==> src/rtl/anc_pkg.sv <==
// Types and constants shared by the ANC front end: sample type, I2S receiver
// FSM states and capture widths.
package anc_pkg;
  localparam int DATA_BITS = 24;
  localparam int OUT_BITS  = 16;

  typedef logic signed [OUT_BITS-1:0] sample_t;

  typedef enum logic [1:0] {
    ST_IDLE,
    ST_SYNC,
    ST_LEFT,
    ST_RIGHT
  } i2s_state_t;
endpackage

==> src/rtl/i2s_clkgen.sv <==
// I2S bit clock / word select generator. Strobes rise/fall mark the clk edge on
// which bclk toggles; everything parks at zero while run is low.
module i2s_clkgen #(
  parameter int BCLK_HALF = 16,
  parameter int SLOT_BITS = 32
) (
  input  logic       clk,
  input  logic       rst_n,
  input  logic       run,
  output logic       bclk,
  output logic       ws,
  output logic       rise,
  output logic       fall,
  output logic [5:0] bit_idx
);
  localparam logic [7:0] DIV_LAST = 8'(BCLK_HALF - 1);
  localparam logic [5:0] BIT_LAST = 6'(SLOT_BITS - 1);

  logic [7:0] div_cnt;
  logic       wrap;

  assign wrap = run && (div_cnt == DIV_LAST);
  assign rise = wrap && !bclk;
  assign fall = wrap && bclk;

  always_ff @(posedge clk or negedge rst_n) begin
    if (!rst_n) begin
      div_cnt <= '0;
      bclk    <= 1'b0;
      ws      <= 1'b0;
      bit_idx <= '0;
    end else if (!run) begin
      div_cnt <= '0;
      bclk    <= 1'b0;
      ws      <= 1'b0;
      bit_idx <= '0;
    end else begin
      div_cnt <= wrap ? 8'd0 : div_cnt + 8'd1;
      if (wrap) bclk <= ~bclk;
      // ws only ever moves together with a bclk fall
      if (fall) begin
        if (bit_idx == BIT_LAST) begin
          bit_idx <= '0;
          ws      <= ~ws;
        end else begin
          bit_idx <= bit_idx + 6'd1;
        end
      end
    end
  end
endmodule

==> src/rtl/mic_i2s_rx.sv <==
// I2S microphone receiver: drives bclk/ws, captures the 24-bit left word and
// delivers a rounded, saturated 16-bit sample with a one-cycle ready strobe.
module mic_i2s_rx
  import anc_pkg::*;
#(
  parameter int BCLK_HALF = 16,
  parameter int SLOT_BITS = 32
) (
  input  logic               clk_in,
  input  logic               rst_n_in,
  input  logic               en_in,
  output logic               bclk_out,
  output logic               ws_out,
  input  logic               sd_in,
  output logic signed [15:0] sample_out,
  output logic               ready_out
);
  localparam logic [5:0] BIT_LAST = 6'(SLOT_BITS - 1);
  localparam logic [5:0] CAP_LAST = 6'(DATA_BITS);

  function automatic sample_t round_sat(input logic signed [DATA_BITS-1:0] d);
    logic [OUT_BITS-1:0] hi;
    logic                half;
    hi   = d[DATA_BITS-1:DATA_BITS-OUT_BITS];
    half = d[DATA_BITS-OUT_BITS-1];
    if (hi == 16'h7FFF && half) return sample_t'(16'h7FFF);
    return sample_t'(hi + {15'd0, half});
  endfunction

  logic rst_meta, rst_n_sync;

  always_ff @(posedge clk_in or negedge rst_n_in) begin
    if (!rst_n_in) begin
      rst_meta   <= 1'b0;
      rst_n_sync <= 1'b0;
    end else begin
      rst_meta   <= 1'b1;
      rst_n_sync <= rst_meta;
    end
  end

  i2s_state_t state, state_nxt;
  logic       rise, fall, slot_end, run;
  logic [5:0] bit_idx;

  assign run      = (state != ST_IDLE);
  assign slot_end = fall && (bit_idx == BIT_LAST);

  i2s_clkgen #(
    .BCLK_HALF(BCLK_HALF),
    .SLOT_BITS(SLOT_BITS)
  ) u_clkgen (
    .clk    (clk_in),
    .rst_n  (rst_n_sync),
    .run    (run),
    .bclk   (bclk_out),
    .ws     (ws_out),
    .rise   (rise),
    .fall   (fall),
    .bit_idx(bit_idx)
  );

  always_ff @(posedge clk_in or negedge rst_n_sync) begin
    if (!rst_n_sync) state <= ST_IDLE;
    else             state <= state_nxt;
  end

  // Stopping is only honoured at a frame boundary (end of the right slot)
  always_comb begin
    state_nxt = state;
    case (state)
      ST_IDLE:  if (en_in) state_nxt = ST_SYNC;
      ST_SYNC:  if (slot_end && ws_out) state_nxt = en_in ? ST_LEFT : ST_IDLE;
      ST_LEFT:  if (slot_end) state_nxt = ST_RIGHT;
      ST_RIGHT: if (slot_end) state_nxt = en_in ? ST_LEFT : ST_IDLE;
      default:  state_nxt = ST_IDLE;
    endcase
  end

  logic                        drop_p0, vld_p0, cap_bit;
  logic signed [DATA_BITS-1:0] shreg_p0;

  assign cap_bit = rise && (state == ST_LEFT) && (bit_idx != 6'd0) && (bit_idx <= CAP_LAST);

  // Stage p0: shift in left-slot bits; drop_p0 remembers an en_in dropout in
  // this left slot so a partial word is never emitted
  always_ff @(posedge clk_in or negedge rst_n_sync) begin
    if (!rst_n_sync) begin
      shreg_p0 <= '0;
      drop_p0  <= 1'b0;
      vld_p0   <= 1'b0;
    end else begin
      if (cap_bit) shreg_p0 <= {shreg_p0[DATA_BITS-2:0], sd_in};
      if (slot_end && state != ST_LEFT) drop_p0 <= 1'b0;
      else if (state == ST_LEFT && !en_in) drop_p0 <= 1'b1;
      vld_p0 <= rise && (state == ST_LEFT) && (bit_idx == CAP_LAST) && en_in && !drop_p0;
    end
  end

  // Stage p1: round/saturate and publish
  always_ff @(posedge clk_in or negedge rst_n_sync) begin
    if (!rst_n_sync) begin
      sample_out <= '0;
      ready_out  <= 1'b0;
    end else begin
      ready_out <= vld_p0;
      if (vld_p0) sample_out <= round_sat(shreg_p0);
    end
  end
endmodule

==> config.mk <==
export PLATFORM = asap7
export DESIGN_NAME = mic_i2s_rx
export DESIGN_NICKNAME = d
export VERILOG_FILES = /design/src/rtl/anc_pkg.sv /design/src/rtl/i2s_clkgen.sv /design/src/rtl/mic_i2s_rx.sv
export SDC_FILE = /design/constraint.sdc
export NUM_CORES = 1
export LEC_CHECK = 0
export BUFFER_PORTS_ARGS = -buffer_cell BUFx2_ASAP7_75t_R
export CORE_MARGIN = 3
export CORE_UTILIZATION = 42
export CORNER = BC
export DETAILED_ROUTE_END_ITERATION = 6
export PLACE_DENSITY = 0.62
export SLEW_MARGIN = 10
export SYNTH_ARGS = -nofsm -noshare
export SYNTH_HDL_FRONTEND = slang
export SYNTH_SLANG_ARGS = --single-unit
==> constraint.sdc <==
# times in ps, capacitances in fF
create_clock -name clk_in -period 500 [get_ports clk_in]
set_input_delay 50 -clock clk_in [delete_from_list [all_inputs] [get_ports clk_in]]
set_output_delay 50 -clock clk_in [all_outputs]
set_load 2 [all_outputs]
==> results of run 1 <==
==> final cells by class <==
cell class / count / area [um^2]
fillers: 573 / 51.2
flip-flops and latches: 63 / 23.9
multi-input cells: 187 / 19.3
tie cells: 64 / 2.80
well taps: 74 / 2.16
repair buffers: 24 / 1.76
clock buffers: 15 / 1.72
inverters: 29 / 1.27
clock inverters: 1 / 0.0729
==> worst max-delay path: cells and delay by family, from the launching register on <==
kind,cells,cell delay [ps]
compound gates,1,23
flops,1,61
simple gates,4,191
==> cells by family after synthesis <==
logic type                synth area share, %
other                                  0.0954
and+or+nand+nor                          25.3
AOI/OAI and AO/OA                        13.9
buffers and inverters                    5.82
DFF                                      52.1
xor gates and xnor gates                 2.80
==> power by group <==
group,internal (W),switching [W]
logic,0.000000817,0.00000857
clock network,0.0000809,0.0000668
registers,0.000108,0.0000000869
total,0.000190,0.0000754
==> worst paths after layout <==
check	from	end	slack, ps
hold reg to reg	rst_meta$_DFF_PN0_	rst_n_sync$_DFF_PN0_	31
setup / recovery	shreg_p0[7]$_DFFE_PN0P_	sample_out[10]$_DFFE_PN0P_	209
max in group asynchronous	rst_n_sync$_DFF_PN0_	shreg_p0[13]$_DFFE_PN0P_	398
setup reg to reg	shreg_p0[7]$_DFFE_PN0P_	sample_out[10]$_DFFE_PN0P_	209
hold / removal	rst_n_in	rst_n_sync$_DFF_PN0_	5
min in group clk_in	sd_in	shreg_p0[0]$_DFFE_PN0P_	18
==> what timing repair did <==
item                                   4_1_cts  5_1_grt
setup endpoints to repair                    0        0
hold buffers                                 1        0
gates resized for setup                      0        0
setup buffers                                0        0
endpoints found under the hold margin        2        0
==> layer usage <==
metal	up-vias	routed length (um)	global-route usage [%]	share of wire [%]
M7	-	0	0	0
M5	0	23	1.50	3.2
M2	1529	301	7.29	42
M3	70	342	6.38	48
M6	0	0	0	0
M4	22	50	1.28	7.0
M1	1089	-	-	-
==> cells in the mapped netlist (all sizes together) <==
library cell	count	area (um^2)
NOR3	2	0.321
TIEHI	1	0.0437
AO22	1	0.131
OA21	5	0.510
AO21	4	0.350
OR3	18	1.57
AND5	1	0.117
NAND3	2	0.321
XOR2	5	0.802
OAI21	11	1.28
AO211	1	0.233
AOI22	2	0.292
BUF	18	1.40
INV	29	1.27
NOR2	4	0.408
AND2	38	3.32
NAND2	14	1.22
OR4	10	1.02
OAI22	1	0.146
AND4	3	0.306
OR5	3	0.365
OR2	6	0.525
DFFASRHQN	63	23.9
AOI21	28	3.27
AOI211	1	0.175
AND3	24	2.10
XNOR2	3	0.481
==> registers in the layout (all words and copies together) (netlist names) <==
name and cells:
rst_meta 1, drop_p0 1, state 2, u_clkgen.ws 1
shreg_p0 24, u_clkgen.bclk 1, rst_n_sync 1, vld_p0 1
ready_out 1, u_clkgen.div_cnt 8, sample_out 16, u_clkgen.bit_idx 6
==> stage by stage <==
stage	hold slack (ps)	utilization, %
final	5.01	50.8
after global routing	0.791	50.8
after CTS	2.90	50.8
after detailed placement	31.4	49.1
after global placement	31.1	49.1
after floorplan	30.8	-
==> impl_metrics.env, run 1 <==
export IMPL_antenna_cells=0
export IMPL_numCtsBuffers=9
export IMPL_route_detailed_drc=0
export IMPL_grt_pass1_wl_um=1190
export IMPL_rows=37
export IMPL_wire_per_inst_um=1.57
export IMPL_insertion_delay_ps=45
export IMPL_setup_ws_ps=209
export IMPL_grt_pass1_vias=2475
export IMPL_cpMostUsedCell="OR5x1"
export IMPL_slowest_delay_ps=65
export IMPL_synth_seq_area_share_pct=52.1
export IMPL_hpwl_um=516
export IMPL_path_cells="OR5x1, OR5x1, OR5x2, NOR2x2, AO211x2"
export IMPL_outcome="finished, final reports clean"
export IMPL_final_cell_mix="64 x TIEHIx1, 63 x DFFASRHQNx1, 38 x AND2x2, 33 x BUFx2, 29 x INVx1"
export IMPL_first_pass_iters=3
export IMPL_slew_viol_final=0
export IMPL_ir_drop_uv=1780
export IMPL_drtAntennaViolNets=0
export IMPL_start_util_pct=44.1
export IMPL_syn_area_um2=45.9
export IMPL_gp_congestion=0.504
export IMPL_yosysUniqueCellTypes=31
export IMPL_cp_max_fo=12
export IMPL_overflow=0
export IMPL_clockBufferDepth=2
export IMPL_rr_worst_depth=5
export IMPL_grt_max_degree=62
export IMPL_layout_nets=382
export IMPL_setup_tns_ps=0
export IMPL_vias=2710
export IMPL_die_width_um=16.5
export IMPL_dp_slack_ps=212
export IMPL_cts_root_buf="BUFx2"
export IMPL_synth_area_per_cell_um2=0.154
export IMPL_cp_required_ps=532
export IMPL_routed_wl_um=717
export IMPL_drv_cap=0
export IMPL_cts_sinks=63
export IMPL_drtIter0Drc=49
export IMPL_report_final_hold_viol_count=0
export IMPL_rsz0062_at_grt="no"
export IMPL_slew_headroom_pct=38.4
export IMPL_cp_end_kind="flip-flop"
export IMPL_die_area_um2=271
export IMPL_p_leak_nw=25.3
export IMPL_worst_pin_slew_ps=197
export IMPL_cts_htree_levels=3
export IMPL_final_common_cell="TIEHIx1"
export IMPL_timing_fmax_mhz=3440
export IMPL_synth_cells=298
export IMPL_io_pins=23
export IMPL_drive_above_1_share_pct=26.1
export IMPL_chipHeight_um=16.5
export IMPL_port_buffers=22
export IMPL_holdCritPathClass="primary input to async pin"
export IMPL_power_total_w=0.000265
export IMPL_core_area_um2=104
export IMPL_cpMaxStageDelayCell="OR5x1"
export IMPL_syn_to_final_growth_pct=15.4
export IMPL_place_inst=440
export IMPL_ys_seq_elements=63
export IMPL_placed_cell_area_um2=51.1
export IMPL_criticalPathCategory="flip-flop to flip-flop"
export IMPL_grt_total_usage_pct=3.36
export IMPL_powerDensity_nw_per_um2=5010
export IMPL_setup_viol=0
export IMPL_startpoint_type="flip-flop"
export IMPL_fin_area_um2=52.9
export IMPL_viasPerCell=5.93
export IMPL_cts_tree="done"
export IMPL_final_period_utilization_pct=58.2
export IMPL_clkTransAtPathRegs_ps=22
export IMPL_arrival_ps=324
export IMPL_yosys_warnings=1
export IMPL_fin_cells=457
export IMPL_finClkSkew_ps=3.84
export IMPL_min_period_ps=291
No activity file was read; power rests on OpenSTA's default activity.
==> run 2, diff against run 1 <==
Clock period 500 ps to 285 ps, I/O delays scaled along.
==> run 2 against run 1 <==
Final area is 1.2% higher. Clock power up 53%. Hold slack improved by 0.93 ps. Largest power group unchanged. Wire length is 2.5% lower. Via count up 0.44%. Non-clock buffer count is 11 higher. Count of clock-buffer cells in the layout shrank 1. Critical path type unchanged. Maximum frequency up 14%. Global-route usage about the same. Combinational power is 88% higher.
==> impl_metrics.env, run 2 (synthesis gave the netlist of run 1 again) <==
export IMPL_rsz0062_at_grt="no"
export IMPL_netSwitchingPower_w=0.000133
export IMPL_holdCritPathClass="primary input to async pin"
export IMPL_clockBufferDepth=2
export IMPL_start_util_pct=44.1
export IMPL_routed_wl_um=699
export IMPL_hpwl_um=509
export IMPL_final_period_utilization_pct=89.4
export IMPL_wl_m2_um=298
export IMPL_worst_pin_slew_ps=134
export IMPL_drtAntennaViolNets=0
export IMPL_outcome="finished, final reports clean"
export IMPL_syn_to_final_growth_pct=16.8
export IMPL_clkTransAtPathRegs_ps=23
export IMPL_cp_required_ps=318
export IMPL_p_comb_share_pct=4.1
export IMPL_grt_max_degree=62
export IMPL_ir_drop_uv=2900
export IMPL_antenna_cells=0
export IMPL_slew_viol_final=0
export IMPL_drtIter0Drc=27
export IMPL_ctsResizeCount=0
export IMPL_fin_cells=468
export IMPL_slew_headroom_pct=58.0
export IMPL_die_area_um2=271
export IMPL_place_inst=447
export IMPL_report_final_hold_viol_count=0
export IMPL_largest_registers="shreg_p0: 24 flops, sample_out: 16 flops, u_clkgen.div_cnt: 8 flops"
export IMPL_startpoint_type="flip-flop"
export IMPL_cp_max_fo=9
export IMPL_p_sw_share_pct=30.6
export IMPL_chipHeight_um=16.5
export IMPL_ctsHoldBuffers=5
export IMPL_wire_per_inst_um=1.49
export IMPL_cts_htree_levels=3
export IMPL_insertion_delay_ps=45
export IMPL_layout_nets=393
export IMPL_internal_power_w=0.000301
export IMPL_dr_wl_m3_um=327
export IMPL_first_pass_iters=3
export IMPL_criticalPathCategory="flip-flop to flip-flop"
export IMPL_rows=37
export IMPL_largest_register_ffs=24
export IMPL_p_leak_nw=26.2
export IMPL_min_period_ps=255
export IMPL_grt_pass1_vias=2567
export IMPL_arrival_ps=288
export IMPL_power_frac_clock_pct=52.2
export IMPL_finClkSkew_ps=3.72
export IMPL_core_area_um2=104
export IMPL_top_register="shreg_p0"
export IMPL_overflow=0
export IMPL_numCtsBuffers=9
export IMPL_cts_sinks=63
export IMPL_final_cell_mix="64 x TIEHIx1, 63 x DFFASRHQNx1, 38 x AND2x2, 38 x BUFx2, 29 x INVx1"
export IMPL_cts_tree="done"
export IMPL_powerDensity_nw_per_um2=8090
export IMPL_dr_wl_m4_um=56
export IMPL_port_buffers=22
export IMPL_setup_tns_ps=0
export IMPL_vias=2722
export IMPL_grt_pass1_wl_um=1190
export IMPL_cts_setup_buffers=0
export IMPL_io_pins=23
export IMPL_cp_end_kind="flip-flop"
export IMPL_drv_cap=0
export IMPL_cts_root_buf="BUFx2"
export IMPL_die_width_um=16.5
export IMPL_gp_congestion=0.508
export IMPL_drive_above_1_share_pct=28.2
export IMPL_grt_total_usage_pct=3.36
export IMPL_fillers=556
export IMPL_route_detailed_drc=0
export IMPL_viasPerCell=5.82
export IMPL_seq_power_share_pct=43.7
export IMPL_setup_viol=0
export IMPL_timing_fmax_mhz=3920
export IMPL_final_common_cell="TIEHIx1"
==> run 2: critical path: stages (launching register included) <==
cell	delay (ps)
DFFASRHQNx1	58
OR5x1	54
OR5x1	39
OR5x2	49
NOR2x2	19
AO211x2	21
==> run 2: area by class of cell <==
type / instances / area, um^2 / share of cell area, %
multi-input combinational: 187 / 19.3 / 36.0
clock inverter: 2 / 0.146 / 0.272
timing repair buffer: 35 / 2.67 / 4.98
tie: 64 / 2.80 / 5.22
clock buffer: 14 / 1.39 / 2.59
tap: 74 / 2.16 / 4.03
inverter: 29 / 1.27 / 2.37
sequential: 63 / 23.9 / 44.6
==> run 2: power groups by stage <==
stage	sequential [W]	combinational, W	clock (W)
finish	0.000190	0.0000177	0.000226
global route	0.000190	0.0000193	0.000245
CTS	0.000190	0.0000176	0.000232
detailed placement	0.000196	0.0000161	0
global placement	0.000196	0.0000161	0
floorplan	0.000196	0.0000132	0
==> run 2: path summary, 6_finish.rpt <==
path | start | end | slack [ps] | depth (start not counted)
worst max register to register | shreg_p0[10]$_DFFE_PN0P_ | sample_out[10]$_DFFE_PN0P_ | 30 | 5
worst min-delay path | rst_n_in | rst_meta$_DFF_PN0_ | 6 | 4
min in group clk_in | sd_in | shreg_p0[0]$_DFFE_PN0P_ | 9 | 3
worst max-delay path | shreg_p0[10]$_DFFE_PN0P_ | sample_out[10]$_DFFE_PN0P_ | 30 | 5
max in group asynchronous | rst_n_sync$_DFF_PN0_ | shreg_p0[14]$_DFFE_PN0P_ | 186 | 2
worst min register to register | rst_meta$_DFF_PN0_ | rst_n_sync$_DFF_PN0_ | 32 | 1
==> run 2: routing by layer <==
metal,part of all wire (%),global-route usage [%],vias to the layer above
M1,-,-,1111
M2,43,7.53,1514
M3,47,6.27,81
M4,8.0,1.44,16
M5,2.3,1.19,0
M6,0,0,0
M7,0,0,-
==> run 2: per-stage QoR <==
step	instance area (um^2)	setup slack [ps]	hold slack, ps	total power [W]	util [%]
detailed placement	51.7	32.8	22.1	0.000212	49.6
CTS	53.6	29.2	3.74	0.000439	51.5
global placement	51.7	35.8	22.0	0.000212	49.6
global route	53.6	21.1	1.17	0.000453	51.5
floorplan	48.6	41.8	11.6	0.000209	-
finish	53.6	30.2	5.93	0.000433	51.5
==> run 3, diff against run 2 <==
Settings changed: HOLD_SLACK_MARGIN from default to 8.0.
==> run 3 against run 2 <==
Combinational power increased by 3%. Flip-flop and latch count stayed put. Final cell count is 0.43% higher. Setup slack lost 0.28 ps. Wire length down 0.29%. Maximum frequency is 0.11% lower. Clock skew is 0.073 ps higher. Final area grew 0.27%. Critical path depth unchanged. Critical path type unchanged. Largest cell class unchanged. Largest power group unchanged. Highest routed layer unchanged.
==> impl_metrics.env, run 3 (synthesis gave the netlist of run 1 again) <==
export IMPL_startpoint_type="flip-flop"
export IMPL_io_pins=23
export IMPL_cpMostUsedCell="OR5x1"
export IMPL_cts_sinks=63
export IMPL_syn_to_final_growth_pct=17.1
export IMPL_report_final_hold_viol_count=0
export IMPL_holdCritPathClass="primary input to flip-flop"
export IMPL_final_common_cell="TIEHIx1"
export IMPL_slowest_delay_ps=58
export IMPL_grt_pass1_vias=2567
export IMPL_min_period_ps=255
export IMPL_grt_max_degree=62
export IMPL_top_register="shreg_p0"
export IMPL_port_buffers=22
export IMPL_powerDensity_nw_per_um2=8070
export IMPL_drtAntennaViolNets=0
export IMPL_path_cells="OR5x1, OR5x1, OR5x2, NOR2x2, AO211x2"
export IMPL_numCtsBuffers=9
export IMPL_grt_pass1_wl_um=1200
export IMPL_first_pass_iters=3
export IMPL_routed_wl_um=697
export IMPL_slew_headroom_pct=53.9
export IMPL_ir_drop_uv=2900
export IMPL_core_area_um2=104
export IMPL_place_inst=447
export IMPL_drive_above_1_share_pct=28.5
export IMPL_cts_setup_buffers=0
export IMPL_cts_tree="done"
export IMPL_largest_registers="shreg_p0: 24 flops, sample_out: 16 flops, u_clkgen.div_cnt: 8 flops"
export IMPL_largest_register_ffs=24
export IMPL_layout_nets=395
export IMPL_vias=2700
export IMPL_cp_required_ps=318
export IMPL_insertion_delay_ps=45
export IMPL_cpMaxStageDelayCell="DFFASRHQNx1"
export IMPL_outcome="finished, final reports clean"
export IMPL_viasPerCell=5.74
export IMPL_cts_htree_levels=3
export IMPL_overflow=0
export IMPL_hpwl_um=509
export IMPL_fin_area_um2=53.7
export IMPL_drv_cap=0
export IMPL_fin_cells=470
export IMPL_gp_congestion=0.508
export IMPL_placed_cell_area_um2=51.7
export IMPL_cts_root_buf="BUFx2"
export IMPL_drtIter0Drc=31
export IMPL_rsz0062_at_grt="no"
export IMPL_cp_end_kind="flip-flop"
export IMPL_timing_fmax_mhz=3920
export IMPL_final_period_utilization_pct=89.5
export IMPL_route_detailed_drc=0
export IMPL_final_cell_mix="64 x TIEHIx1, 63 x DFFASRHQNx1, 40 x BUFx2, 38 x AND2x2, 29 x INVx1"
export IMPL_start_util_pct=44.1
export IMPL_cp_max_fo=9
export IMPL_clkTransAtPathRegs_ps=23
export IMPL_finClkSkew_ps=3.79
export IMPL_setup_viol=0
export IMPL_criticalPathCategory="flip-flop to flip-flop"
export IMPL_chipHeight_um=16.5
export IMPL_p_leak_nw=26.3
export IMPL_fillers=557
export IMPL_rows=37
export IMPL_setup_tns_ps=0
export IMPL_wire_per_inst_um=1.48
export IMPL_slew_viol_final=0
export IMPL_worst_pin_slew_ps=148
export IMPL_grt_total_usage_pct=3.37
export IMPL_arrival_ps=288
export IMPL_clockBufferDepth=2
export IMPL_antenna_cells=0
export IMPL_die_width_um=16.5
export IMPL_die_area_um2=271
-- run 3: cell types whose count changed in the layout (fill, tap and decap cells not counted), sizes merged --
cell | before | now
BUF | 49 | 51
-- run 3: cell type report --
| class | count | area (um^2) | area share [%] |
|---|---|---|---|
| clock buffer | 14 | 1.39 | 2.58 |
| sequential | 63 | 23.9 | 44.5 |
| timing repair buffer | 37 | 2.81 | 5.24 |
| clock inverter | 2 | 0.146 | 0.271 |
| multi-input combinational | 187 | 19.3 | 35.9 |
| inverter | 29 | 1.27 | 2.36 |
| tap | 74 | 2.16 | 4.02 |
| tie | 64 | 2.80 | 5.21 |
-- run 3: path summary, 6_finish.rpt --
path	start	endpoint	slack (ps)	depth (start not counted)
max	shreg_p0[10]$_DFFE_PN0P_	sample_out[10]$_DFFE_PN0P_	30	5
min	en_in	state[1]$_DFFE_PN0P_	13	4
max reg2reg	shreg_p0[10]$_DFFE_PN0P_	sample_out[10]$_DFFE_PN0P_	30	5
min reg2reg	rst_meta$_DFF_PN0_	rst_n_sync$_DFF_PN0_	32	1
max in group asynchronous	rst_n_sync$_DFF_PN0_	sample_out[3]$_DFFE_PN0P_	180	2
min in group asynchronous	rst_n_in	rst_meta$_DFF_PN0_	17	5
-- run 3: layer usage --
layer	part of all wire, %	wire [um]	vias up	GRT usage, %
M7	0	0	-	0
M6	0	0	0	0
M5	2.3	16	0	1.19
M4	8.0	56	16	1.44
M3	47	326	80	6.23
M2	43	298	1489	7.66
M1	-	-	1115	-
-- run 3: power breakdown --
| group | switching, W | internal [W] |
|---|---|---|
| registers | 0.000000152 | 0.000190 |
| logic | 0.0000154 | 0.00000279 |
| clock network | 0.000117 | 0.000109 |
| total | 0.000132 | 0.000301 |
-- run 3: what timing repair did --
action / 4_1_cts / 5_1_grt
gates resized for setup: 0 / 0
hold endpoints to repair: 6 / 0
hold buffers: 7 / 0
-- run 3: metrics by stage --
stage,setup slack (ps),total power (W),util [%],hold slack (ps)
finish,29.9,0.000434,51.6,12.6
global route,21.1,0.000454,51.6,8.17
CTS,29.2,0.000439,51.6,10.2
detailed placement,32.8,0.000212,49.6,22.1
global placement,35.8,0.000212,49.6,22.0
floorplan,41.8,0.000209,-,11.6
-- run 3: worst max-delay path, delay by kind of cell (launching register included) --
family           cells  cell delay [ps]
AO/OA/AOI/OAI        1               21
flip-flops           1               58
AND/OR/NAND/NOR      4              161
